<file path="config.mk">
export PLATFORM = ihp-sg13g2
export DESIGN_NAME = inta_sequencer
export DESIGN_NICKNAME = d
export VERILOG_FILES = /design/src/rtl/inta_sequencer.sv
export SDC_FILE = /design/constraint.sdc
export NUM_CORES = 1
export LEC_CHECK = 0
export BUFFER_PORTS_ARGS = -buffer_cell sg13g2_buf_4
export CORE_AREA = 18 18 81 84
export DETAILED_ROUTE_END_ITERATION = 10
export DIE_AREA = 0 0 99 102
export HOLD_SLACK_MARGIN = 0.1
export PLACE_DENSITY_LB_ADDON = 0.15
export SYNTH_ARGS = -nofsm -noshare
export SYNTH_HDL_FRONTEND = slang
export SYNTH_SLANG_ARGS = --single-unit
</file>
<file path="constraint.sdc">
create_clock -name clk -period 2.6 [get_ports clk]
set_input_delay 0.13 -clock clk [delete_from_list [all_inputs] [get_ports clk]]
set_output_delay 0.13 -clock clk [all_outputs]
set_load 0.005 [all_outputs]
</file>
<file path="src/rtl/inta_sequencer.sv">
`default_nettype none
// ============================================================================
// Module      : inta_sequencer
// Description : 8259-style interrupt-acknowledge sequencer. It synchronizes the
//               CPU INTAn strobe and walks the two-pulse acknowledge cycle.
//               Along the way it issues ISR/IRR update pulses, drives the
//               cascade bus (master) or matches the cascade ID (slave), and
//               puts the vector byte on the data bus during the second pulse.
// Revision    : 1.0 - initial release
// ============================================================================
module inta_sequencer #(
  parameter int SYNC_STAGES = 2
) (
  input  logic       clk,
  input  logic       rst_n,
  input  logic       INTAn,
  input  logic       int_req,
  input  logic [2:0] ir_id,
  input  logic       SPENn,
  input  logic [7:0] slave_mask,
  input  logic [2:0] slave_id,
  input  logic [4:0] vector_base,
  input  logic [2:0] cas_in,
  output logic       INT,
  output logic [2:0] cas_out,
  output logic       cas_oe,
  output logic [7:0] data_out,
  output logic       data_oe,
  output logic [7:0] isr_set,
  output logic [7:0] irr_clr,
  output logic       ack_done
);

  typedef enum logic [2:0] {
    S_IDLE   = 3'd0,
    S_ARMED  = 3'd1,
    S_ACK1   = 3'd2,
    S_GAP    = 3'd3,
    S_ACK2   = 3'd4,
    S_FINISH = 3'd5
  } state_t;

  state_t                 r_state;
  state_t                 w_state_next;
  logic [SYNC_STAGES-1:0] r_inta_sync;
  logic                   r_inta_prev;
  logic                   w_inta_s;
  logic                   w_fall;
  logic                   w_rise;
  logic                   w_take;
  logic [2:0]             w_lvl_new;
  logic [2:0]             r_lvl;
  logic                   r_spurious;
  logic                   r_cascaded;
  logic                   r_master;
  logic [2:0]             r_slave_id;
  logic                   r_match;
  logic                   r_ack1_first;
  logic                   w_cas_phase;
  logic                   w_owner;

  // INTAn is asynchronous; the synchronizer idles high (strobe inactive).
  always_ff @(posedge clk or negedge rst_n) begin
    if (!rst_n) begin
      r_inta_sync <= '1;
      r_inta_prev <= 1'b1;
    end else begin
      r_inta_sync <= {r_inta_sync[SYNC_STAGES-2:0], INTAn};
      r_inta_prev <= w_inta_s;
    end
  end

  assign w_inta_s  = r_inta_sync[SYNC_STAGES-1];
  assign w_fall    = r_inta_prev & ~w_inta_s;
  assign w_rise    = ~r_inta_prev & w_inta_s;
  assign w_take    = (r_state == S_ARMED) && w_fall;
  // A request that vanished by the first strobe is answered as level 7.
  assign w_lvl_new = int_req ? ir_id : 3'd7;

  // State register.
  always_ff @(posedge clk or negedge rst_n) begin
    if (!rst_n) r_state <= S_IDLE;
    else        r_state <= w_state_next;
  end

  // Next-state logic; the strobe fall wins over a simultaneous int_req drop.
  always_comb begin
    w_state_next = r_state;
    case (r_state)
      S_IDLE:   if (int_req) w_state_next = S_ARMED;
      S_ARMED: begin
        if (w_fall)        w_state_next = S_ACK1;
        else if (!int_req) w_state_next = S_IDLE;
      end
      S_ACK1:   if (w_rise) w_state_next = S_GAP;
      S_GAP:    if (w_fall) w_state_next = S_ACK2;
      S_ACK2:   if (w_rise) w_state_next = S_FINISH;
      S_FINISH: w_state_next = S_IDLE;
      default:  w_state_next = S_IDLE;
    endcase
  end

  // Sequence context: level, mode and cascade info frozen at ACK1 entry.
  always_ff @(posedge clk or negedge rst_n) begin
    if (!rst_n) begin
      r_lvl        <= 3'd0;
      r_spurious   <= 1'b0;
      r_cascaded   <= 1'b0;
      r_master     <= 1'b0;
      r_slave_id   <= 3'd0;
      r_match      <= 1'b0;
      r_ack1_first <= 1'b0;
    end else begin
      r_ack1_first <= w_take;
      if (w_take) begin
        r_lvl      <= w_lvl_new;
        r_spurious <= ~int_req;
        r_master   <= SPENn;
        r_cascaded <= SPENn & slave_mask[w_lvl_new];
        r_slave_id <= slave_id;
        r_match    <= 1'b0;
      end
      if ((r_state == S_ACK1) && w_rise) begin
        r_match <= (cas_in == r_slave_id);
      end
    end
  end

  assign w_cas_phase = (r_state == S_ACK1) || (r_state == S_GAP) ||
                       (r_state == S_ACK2) || (r_state == S_FINISH);
  assign w_owner     = (r_state == S_ACK2) &&
                       ((r_master && !r_cascaded) || (!r_master && r_match));

  assign INT      = (r_state == S_ARMED) || (r_state == S_ACK1) || (r_state == S_GAP);
  assign cas_oe   = w_cas_phase && r_master && r_cascaded;
  assign cas_out  = cas_oe ? r_lvl : 3'd0;
  assign data_oe  = w_owner;
  assign data_out = w_owner ? {vector_base, r_lvl} : 8'h00;
  assign isr_set  = (r_ack1_first && !r_spurious) ? (8'd1 << r_lvl) : 8'd0;
  assign irr_clr  = isr_set;
  assign ack_done = (r_state == S_FINISH);

endmodule
`default_nettype wire

</file>
Word level (Yosys, flattened, before mapping):

Index checks and enable logic that the tools add are counted.

* flip-flop bits (word level): 17
* bits in latches: 0
* bits in writable memories: 0
* ROM bits: 0
* word-level logic and storage cells: 64
* memories kept: 0

* add/sub/neg operators: 0
* multiply operators: 0
* divide/modulo/power cells: 0
* $lt $le $gt $ge: 1
* equality and inequality tests: 11
* shifts and indexed selects: 1
* multiplexer cells: 15
* bitwise operators: 6
* reductions and logical operators: 20

Operators by type and width (number)
* two-way mux 3 bit: 8
* two-way mux 8 bit: 2
* case mux 3 bit (5 select lines): 1
* logical AND 1 bit: 8
* != test 2 bit, second input constant: 4
* left shift 1 x 3 -> 8 bit, first input constant: 1
* == test 3 x 2 -> 1 bit, second input constant: 2
* == test 3 bit, second input constant: 2
* logical OR 1 bit: 6
* AND reduction 5 bit: 1
* less-than comparator 3 x 4 -> 1 bit, second input constant: 1
* bitwise AND 1 bit: 3
* binary-select mux 1 bit (select 3 bit): 1
* == test 3 x 1 -> 1 bit, second input constant: 1
* == test 3 bit: 1
* zero test 1 bit: 3
* zero test 3 bit: 1
* two-way mux 1 bit: 3
* != test 3 bit, second input constant: 1
* inverter 1 bit: 3
* nonzero test 2 bit: 1

Logic depth before layout (Yosys ltp):

Gate-level depths: netlist (run 1).

* word-level depth: 7
* depth in mapped cells: 5

Worst setup path after synthesis (run 1):

OpenSTA, ideal clock, no wires.

* kind: reg2reg
* start: register r_state[0]
* end: register r_lvl[0]
* setup time: 0.122 ns
* arrival: 0.852 ns
* data required time: 2.478 ns
* slack: 1.626 ns
* cell stages (with the launch flop): 5
* period minus slack after synthesis: 0.974 ns
* path through: dfrbpq_1 -> nand3b_1 -> nor3_2 -> buf_8 -> mux2_1

* word-level cells in the longest chain between the ends: 2

RTL lines
* from (decl): RTL line 43 `state_t r_state;`
* from (signal assigned): RTL line 83 `else r_state <= w_state_next;`
* == test 3 x 1 -> 1 bit: RTL line 76 `assign w_take = (r_state == S_ARMED) && w_fall;`
* logical AND 1 bit: RTL line 76
* named net w_take: RTL line 50 `logic w_take;`
* to (signal assigned): RTL line 116 `r_lvl <= w_lvl_new;`
* to (decl): RTL line 52 `logic [2:0] r_lvl;`

The timed path passes the listed nets, and every way through them passes these cells.
A chain may end at the register's enable or synchronous reset.

Worst setup path after layout (run 1):

* start: register r_state[0]
* end: register r_cascaded

* word-level cells in the longest chain between the ends: 2

RTL lines
* == test 3 x 1 -> 1 bit: RTL line 76
* logical AND 1 bit: RTL line 76
* to (signal assigned): RTL line 119 `r_cascaded <= SPENn & slave_mask[w_lvl_new];`
* to (decl): RTL line 54 `logic r_cascaded;`

No other way between the ends.

==> results.md, run 1 <==
* Power consumption at between 0.8 and 0.9 mW
* Initial Util at 0.445
* CORE AREA at 4010 um2
* Crit path DAT at ~1.4 ns
* Post-CTS Hold Buffers at 1
* Clk pwr share at 0.119
* First-pass GRT wire length at roughly 6500 um
* Setup TNS at 0 ns
* Die height at approximately 100 um
* Postcts setup bufs at 0
* NumNets Final at 200
* I/O Pins at just under 60
* Syn Area/Cell at around 16 um2
* Metal2 wire length at 2390 um
* Main synth FF type: dfrbpq_1
* Final Cycle Share at 0.514
* Sw Ratio at 0.230
* Worst setup path class: flop to flop
* Num CTS Buffers at 5
* PwrDens at 318 nW/um2
* Chip width at approximately 100 um
* Mapped Cells at 113
* Clock-pin slew on the worst setup and hold paths at 0.06 ns
* Hold Crit Class: primary input to flop
* Tmin final at 1.34 ns
* CTS HTree Levels at 2
* Avg WL per Cell at ~24 um
* # DRC at 0
* Highest-count cells in the layout ignoring fill and taps: buf_4, dfrbpq_1, nor2_1
* Routed via count at 914
* Gr ovfl total at 0
* Antenna Nets Post-Route at 0
* Commonest non-fill, non-tap cell in the layout: buf_4
* TritonCTS clock tree: done
* Hold Fails Final Rpt at 0
* Pin count of the biggest net entering global routing at 9
* P&R area growth vs syn at 47.8%
* Critical Path RT at approximately 2.7 ns
* CP startpoint kind: flop
* Diodes inserted at 0
* NetSw at between 0.15 and 0.2 mW
* TAP cells at 0
* Total GRT Usage at 0.0596
* Max Cap Violations at 0
* Worst-Margin Slew at around 0.3 ns
* Placer Congestion at roughly 0.54
* Final setup vio count at 0
* Critical Path Fanout Max at 8
* RSZ-0062 raised after global routing: no
* Mapped Area at ~1800 um2
* Combinational share of power at 0.260
* PortBufs at 57
* Share of layout cells above drive strength 1 at 0.379
* Worst-Skew Late Latency at between 0.15 and 0.2 ns
* First-pass DRT Iterations at 4
* Outcome: complete, no violations
* Yosys warns at 1
* # rows at 17
* Synthesized flop and latch total at 17
* Pins Over Slew Limit at 0
* CTS sink count at 17
* Clock buffer depth at 2
* Detailed Route WL at just over 4000 um
* Worst r2r src: r_state[0]$_DFFE_PN0P_
* Slew Limit Headroom at 0.880
* Sequential Power Share at 0.621
* DRT iter0 DRCs at 22
* Vias per Instance at ~5.3
* Fmax at 748 MHz
* Non-Filler Instances at 174
* Clock root buffer: buf_2
* Resize count post-CTS at 0
* Worst Setup End Kind: flop
* Syn_nets at 140
* VDD IR-drop max at ~0.0038 V
* Hold_ws at 0.116 ns
* Clock Skew at 0.00538 ns
* Max-fanout violation count at 0
* Pint at 0.645 mW
* Vias in the first global route at about 950
* Worst hold start: int_req
* Synth cell types at 24
* Leakage at about 110 nW
* Metal4 WL at approximately 20 um
* CP Launch Point: r_state[0]$_DFFE_PN0P_
* Post-placement cell count at about 170
* Initial antenna violation count at 0
* DP HPWL at 3550 um
* Die ar. at between 10000 and 15000 um2
* Metal3 WL at ~1700 um
* Sequential fraction of the synthesis area at 0.466
[synth_stat cells, types with 2 or more instances]
cell / number / area (um2)
nand2b_1: 9 / 81.6
nor3_1: 4 / 36.3
o21ai_1: 5 / 45.4
or2_1: 2 / 18.1
inv_1: 4 / 21.8
dfrbpq_1: 17 / 833
nand2_1: 7 / 50.8
buf_1: 8 / 58.1
nor2_1: 14 / 102
nor2b_1: 5 / 45.4
a21oi_1: 4 / 36.3
nand4_1: 2 / 21.8
nand3b_1: 2 / 25.4
xor2_1: 4 / 58.1
mux2_1: 6 / 109
and2_1: 11 / 99.8
mux2_2: 2 / 39.9
[logic make-up (layout without fill, tap and decap cells)]
| group | Yosys count | after routing | synth area share |
|---|---|---|---|
| compound gates | 11 | 11 | 0.0610 |
| xor+xnor | 4 | 4 | 0.0325 |
| buf+inv | 13 | 74 | 0.0579 |
| flops | 17 | 17 | 0.466 |
| mux | 8 | 8 | 0.0833 |
| simple gates | 60 | 60 | 0.299 |
[cell type report]
class                   instances  area, um2
repair buffers                 62        873
clock inverters                 3       16.3
inverters                       4       21.8
clock buffers                   5       45.4
flip-flops and latches         17        833
multi-input cells              83        849
fillers                       207       1370
[worst paths after layout]
check	end	depth (start not counted)	slack [ns]
hold / removal	r_spurious$_DFFE_PN0P_	2	0.12
min in group asynchronous	r_state[1]$_DFFE_PN0P_	1	0.14
hold reg to reg	r_inta_sync[1]$_DFF_PN1_	0	0.20
setup reg to reg	r_cascaded$_DFFE_PN0P_	5	1.26
max in group asynchronous	r_lvl[1]$_DFFE_PN0P_	3	2.00
setup / recovery	r_cascaded$_DFFE_PN0P_	5	1.26
[power by group through the flow]
| stage | clock network [mW] | registers (mW) | logic [mW] |
|---|---|---|---|
| after CTS | 0.103 | 0.521 | 0.219 |
| final | 0.0997 | 0.520 | 0.218 |
| after detailed placement | 0 | 0.529 | 0.215 |
| after floorplan | 0 | 0.512 | 0.140 |
| after global routing | 0.115 | 0.529 | 0.241 |
| after global placement | 0 | 0.524 | 0.212 |
[metrics by stage]
stage                     worst slack (ns)  utilization  area, um2
after global placement                1.37        0.638       2560
after floorplan                       1.63            -       1790
after global routing                  1.14        0.658       2640
after CTS                             1.27        0.658       2640
final                                 1.26        0.658       2640
after detailed placement              1.29        0.638       2560
[metal layers]
metal,track usage,vias up,part of all wire
Metal2,0.157,406,0.58
Metal5,0,-,0
Metal4,0,0,0.0049
Metal3,0.0881,8,0.41
Metal1,-,500,-
[sequential cells by signal (all words and copies together), names as in the netlist]
register / cells
r_cascaded: 1
r_match: 1
r_inta_prev: 1
r_slave_id: 3
r_lvl: 3
r_state: 3
r_master: 1
r_inta_sync: 2
r_spurious: 1
r_ack1_first: 1
[worst max-delay path, cell delays in order (launching register included)]
cell and delay [ns]:
dfrbpq_1 0.22, nand3b_1 0.21, nor3_2 0.29, buf_1 0.23, and4_1 0.17, a21o_1 0.11
Note: power is estimated with default switching activity, not from simulation.
==> run 2, diff against run 1 <==
--- a/config.mk
+++ b/config.mk
@@ -5,10 +5,10 @@
 export SDC_FILE = /design/constraint.sdc
 export NUM_CORES = 1
 export LEC_CHECK = 0
+export ABC_AREA = 1
 export BUFFER_PORTS_ARGS = -buffer_cell sg13g2_buf_4
-export CORE_AREA = 18 18 81 84
+export CORE_UTILIZATION = 43
 export DETAILED_ROUTE_END_ITERATION = 10
-export DIE_AREA = 0 0 99 102
 export HOLD_SLACK_MARGIN = 0.1
 export PLACE_DENSITY_LB_ADDON = 0.15
 export SYNTH_ARGS = -nofsm -noshare
==> constraint.sdc (replaced) <==
create_clock -name clk -period 1.1 [get_ports clk]
set_input_delay 0.055 -clock clk [delete_from_list [all_inputs] [get_ports clk]]
set_output_delay 0.055 -clock clk [all_outputs]
set_load 0.005 [all_outputs]
==> results.md, run 2 <==
* Hold Fails Final Rpt at 0
* Max-fanout violation count at 0
* Avg WL per Cell at about 21 um
* Worst setup path class: flop to output pin
* Metal3 WL at roughly 2200 um
* Yosys top cell area share at 0.433
* RSZ-0062 raised after global routing: yes
* Pins Over Slew Limit at 0
* NetSw at 0.686 mW
* TritonCTS clock tree: done
* Crit path DAT at around 0.94 ns
* Metal2 wire length at 2270 um
* Pin count of the biggest net entering global routing at 9
* CTS sink count at 17
* Sequential Power Share at 0.568
* # rows at 17
* Chip width at between 100 and 150 um
* Die ar. at between 10000 and 15000 um2
* Initial Util at 0.452
* Tmin final at ~1.0 ns
* Clk pwr share at 0.103
* First-pass GRT wire length at slightly above 7000 um
* Clock Skew at about 0.0052 ns
* CTS HTree Levels at 2
* Mapped Cells at 144
* NumNets Final at approximately 240
* VDD IR-drop max at 0.00602 V
* Post-synth top area cell: dfrbpq_1
* Clock root buffer: buf_2
* # DRC at 0
* I/O Pins at 58
* Combinational share of power at 0.329
* Hold Crit Class: primary input to flop
* Syn Area/Cell at roughly 13 um2
* DP HPWL at 3630 um
* Most common cell in the netlist: nand2_1
* Leakage at 110 nW
* Detailed Route WL at approximately 4500 um
* Clock-pin slew on the worst setup and hold paths at approximately 0.050 ns
* R2R Setup Slk at 0.17 ns
* Mapped Area at slightly below 2000 um2
* Largest cells by area after synthesis: dfrbpq_1, nand2_1, nor2_1
* DRT iter0 DRCs at 34
* Diodes inserted at 0
* Final setup vio count at 0
* PwrDens at around 810 nW/um2
* Gr ovfl total at 0
* Pint at about 1.7 mW
* Slew Limit Headroom at 0.920
* Worst-Skew Late Latency at 0.18 ns
* Initial antenna violation count at 0
* Antenna Nets Post-Route at 0
* Clock buffer depth at 2
* Worst-Margin Slew at around 0.2 ns
* Reg2Reg Depth at 8
* TAP cells at 0
* Worst Setup End Kind: output pin
* CP startpoint kind: flop
* Routed via count at between 1000 and 1500
* Biggest regs: r_lvl: 3 flops, r_slave_id: 3 flops, r_state: 3 flops
* Critical Path RT at ~1.0 ns
* Outcome: complete, no violations
* First-pass DRT Iterations at 4
* WHS Endpoint: r_lvl[0]$_DFFE_PN0P_
* Power consumption at 2.34 mW
* Synthesized flop and latch total at 17
* Highest-count cells in the layout ignoring fill and taps: buf_4, nand2_1, inv_1
* Die height at just over 100 um
* Num CTS Buffers at 5
* Vias in the first global route at about 1100
* Yosys warns at 1
* Worst hold start: ir_id[0]
* Commonest non-fill, non-tap cell in the layout: buf_4
* CORE AREA at about 4300 um2
* Synth cell types at 21
* Max Cap Violations at 0
* Top sig layer: Metal4
* Fmax at around 1000 MHz
* Share of layout cells above drive strength 1 at 0.343
* Syn_nets at 171
* PortBufs at 57
* FF-to-FF End: r_state[1]$_DFFE_PN0P_
* Hold path cells at 3
* Vias per Instance at between 5 and 6
* Synth top cells by count: nand2_1, nor2_1, dfrbpq_1, inv_1, nor3_1
* Metal4 WL at around 25 um
* Hold_ws at approximately 0.11 ns
* Sw Ratio at 0.293
* Main synth FF type: dfrbpq_1
* Total GRT Usage at 0.0616
* P&R area growth vs syn at 50.2%
* Sequential fraction of the synthesis area at 0.433
* Critical Path Fanout Max at 4
* Worst r2r src: r_state[0]$_DFFE_PN0P_
* Final Cycle Share at 0.907
* Placer Congestion at roughly 0.56
==> run 2: cell count changes after synthesis, sizes merged, moves of 3 or more <==
| cell | change |
|---|---|
| and2 | -11 |
| nand2b | -4 |
| nor3 | +7 |
| nand3 | +9 |
| mux2 | -5 |
| inv | +14 |
| xnor2 | +3 |
| nor2 | +6 |
| xor2 | -3 |
| nand2 | +20 |
==> run 2: repair_timing <==
item                       in CTS  in global routing
pin swaps                       0                  2
resized for setup               1                  6
setup buffers                   0                  5
hold endpoints to repair        9                  1
setup endpoints to repair       3                 19
hold buffers                    6                  1
cloned                          0                  0
==> run 2: logic make-up after synthesis <==
family	Yosys count	synth area share
flip-flops	17	0.433
multiplexers	3	0.0283
buffers and inverters	29	0.114
XOR/XNOR	4	0.0302
AO/OA/AOI/OAI	10	0.0491
AND/OR/NAND/NOR	81	0.345
==> run 2: power groups by stage <==
stage               clock [mW]  combinational [mW]  sequential [mW]
detailed placement           0               0.717             1.32
CTS                      0.245               0.737             1.31
global placement             0               0.694             1.31
finish                   0.241               0.771             1.33
global route             0.278               0.869             1.35
floorplan                    0               0.549             1.26
==> run 2: worst max-delay path, stage by stage (launching register included) <==
cell	delay [ns]
dfrbpq_1	0.20
inv_1	0.06
nand3_1	0.17
nor3_1	0.19
buf_4	0.15
==> run 2: layer usage <==
layer   vias to the layer above  GRT usage
Metal5                        -          0
Metal4                        0          0
Metal3                        6      0.104
Metal2                      473      0.148
Metal1                      595          -
==> run 2: per-stage QoR <==
stage               utilization  setup TNS [ns]  cell area (um2)  cells  setup slack (ns)
floorplan                     -               0             1920    144             0.293
global placement          0.623               0             2650    193             0.193
detailed placement        0.623               0             2650    193             0.143
CTS                       0.662               0             2820    207            0.0418
global route              0.679          -0.170             2890    213           -0.0386
finish                    0.679               0             2890    213             0.102
==> run 2: worst max-delay path by stage <==
stage	start	end	slack [ns]
floorplan	r_state[2]$_DFFE_PN0P_	r_master$_DFFE_PN0P_	0.29
global placement	r_state[2]$_DFFE_PN0P_	r_lvl[0]$_DFFE_PN0P_	0.19
detailed placement	r_state[0]$_DFFE_PN0P_	r_lvl[2]$_DFFE_PN0P_	0.14
CTS	r_state[1]$_DFFE_PN0P_	data_out[2]	0.04
global route	r_lvl[2]$_DFFE_PN0P_	irr_clr[3]	-0.04
finish	r_lvl[2]$_DFFE_PN0P_	irr_clr[3]	0.10
==> run 2: final cells by class <==
type                    count  area [um2]
clock buffers               5        45.4
clock inverters             3        16.3
fillers                   215        1370
inverters                  18        99.8
multi-input cells          98         889
flip-flops and latches     17         838
repair buffers             72        1000
==> run 3, diff against run 2 <==
--- a/config.mk
+++ b/config.mk
@@ -7,6 +7,7 @@
 export LEC_CHECK = 0
 export ABC_AREA = 1
 export BUFFER_PORTS_ARGS = -buffer_cell sg13g2_buf_4
+export CORE_MARGIN = 24
 export CORE_UTILIZATION = 43
 export DETAILED_ROUTE_END_ITERATION = 10
 export HOLD_SLACK_MARGIN = 0.1
==> results.md, run 3 (same netlist as run 2, synthesis figures left out) <==
* CTS sink count at 17
* DRT iter0 DRCs at a little over 70
* Critical Path RT at between 1 and 1.5 ns
* Worst Setup End Kind: flop
* Post-placement cell count at 193
* First-pass GRT wire length at roughly 7400 um
* PortBufs at 57
* Initial antenna violation count at 0
* Crit path DAT at 1.10 ns
* Setup TNS at 0 ns
* I/O Pins at a little under 60
* Clock root buffer: buf_2
* Chip width at ~110 um
* Clock Skew at approximately 0.0053 ns
* RSZ-0062 raised after global routing: yes
* Metal3 WL at approximately 2400 um
* Final Cycle Share at 0.925
* PwrDens at 816 nW/um2
* Top sig layer: Metal4
* Vias in the first global route at 1144
* Share of layout cells above drive strength 1 at 0.335
* Non-Filler Instances at 212
* Vias per Instance at approximately 5.3
* Highest-count cells in the layout ignoring fill and taps: buf_4, nand2_1, inv_1
* Outcome: complete, no violations
* Worst-Skew Late Latency at around 0.19 ns
* Num CTS Buffers at 5
* Placer Congestion at 0.559
* Area after DPL at 2650 um2
* Total GRT Usage at 0.0533
* Detailed Route WL at around 5000 um
* # DRC at 0
* Setup WS pre-CTS at roughly 0.13 ns
* Critical Path Fanout Max at 5
* Worst setup path class: primary input to flop
* # rows at 17
* Clock-pin slew on the worst setup and hold paths at roughly 0.060 ns
* VDD IR-drop max at 0.00442 V
* Pins Over Slew Limit at 0
* Fin area at 2870 um2
* Metal2 wire length at between 2000 and 2500 um
* TritonCTS clock tree: done
* Clock buffer depth at 2
* CTS HTree Levels at 2
* CORE AREA at 4290 um2
* Metal4 WL at around 92 um
* NumNets Final at between 200 and 250
* Leakage at about 110 nW
* Final setup vio count at 0
* Max-fanout violation count at 0
* Max Cap Violations at 0
* Commonest non-fill, non-tap cell in the layout: buf_4
* Die height at ~110 um
* Initial Util at 0.449
* Fmax at approximately 1000 MHz
* Pin count of the biggest net entering global routing at 9
* P&R area growth vs syn at 49.2%
* Setup ws final at 0.0829 ns
* FILL cells at about 220
* Hold Fails Final Rpt at 0
* First-pass DRT Iterations at 4
* Worst-Margin Slew at ~0.21 ns
* Routed via count at roughly 1100
* DP HPWL at roughly 4000 um
* Hold_ws at 0.121 ns
* Avg WL per Cell at between 20 and 25 um
* Tmin final at 1.02 ns
* CP startpoint kind: primary input
* Hold Crit Class: primary input to flop
* Die ar. at approximately 13000 um2
* Antenna Nets Post-Route at 0
* TAP cells at 0
* Diodes inserted at 0
* Gr ovfl total at 0
* Biggest regs: r_lvl: 3 flops, r_slave_id: 3 flops, r_state: 3 flops
* Slew Limit Headroom at 0.917
==> run 3: cell types whose count changed in the layout (fill, tap and decap cells not counted), sizes merged <==
cell,previous run,this run
buf,70,69
==> run 3: what timing repair did <==
action,CTS,global route
hold buffers,7,0
endpoints found under the setup margin,8,17
endpoints found under the hold margin,11,0
setup buffers,0,4
pin swaps,0,0
gates resized for setup,2,3
==> run 3: area by class of cell <==
type	count	area (um2)	share of cell area
multi-input combinational	98	878	0.306
inverter	18	99.8	0.0348
sequential	17	838	0.292
clock buffer	5	45.4	0.0158
clock inverter	3	16.3	0.00569
timing repair buffer	71	992	0.346
==> run 3: worst paths after layout <==
kind	start	end	cells after the start	slack [ns]
min in group asynchronous	rst_n	r_state[1]$_DFFE_PN0P_	2	0.44
worst min register to register	r_inta_sync[0]$_DFF_PN1_	r_inta_sync[1]$_DFF_PN1_	0	0.21
worst max register to register	r_state[1]$_DFFE_PN0P_	r_match$_DFFE_PN0P_	6	0.12
worst max-delay path	int_req	r_cascaded$_DFFE_PN0P_	10	0.08
max in group asynchronous	rst_n	r_slave_id[1]$_DFFE_PN0P_	3	0.39
worst min-delay path	cas_in[2]	r_match$_DFFE_PN0P_	3	0.12
==> run 3: critical path, cell delays in order <==
cell,delay [ns]
dlygate4sd3_1,0.35
buf_4,0.10
inv_1,0.09
nor2_1,0.16
nand2_1,0.09
nor2_1,0.07
nor2b_1,0.04
nand2_1,0.04
nand3_1,0.08
nand2_1,0.04
==> run 3: where the power goes <==
part,switching [mW],internal [mW]
clock network,0.145,0.0985
registers,0.151,1.17
logic,0.389,0.388
==> run 3: routing by layer <==
metal	global-route usage	vias to the layer above
Metal5	0	-
Metal4	0	0
Metal3	0.0853	26
Metal2	0.134	513
Metal1	-	591
==> run 3: metrics by stage <==
step	util	total power [mW]
final	0.669	2.34
after global routing	0.669	2.48
after CTS	0.661	2.30
after detailed placement	0.619	2.03
after global placement	0.619	2.01
after floorplan	-	1.81
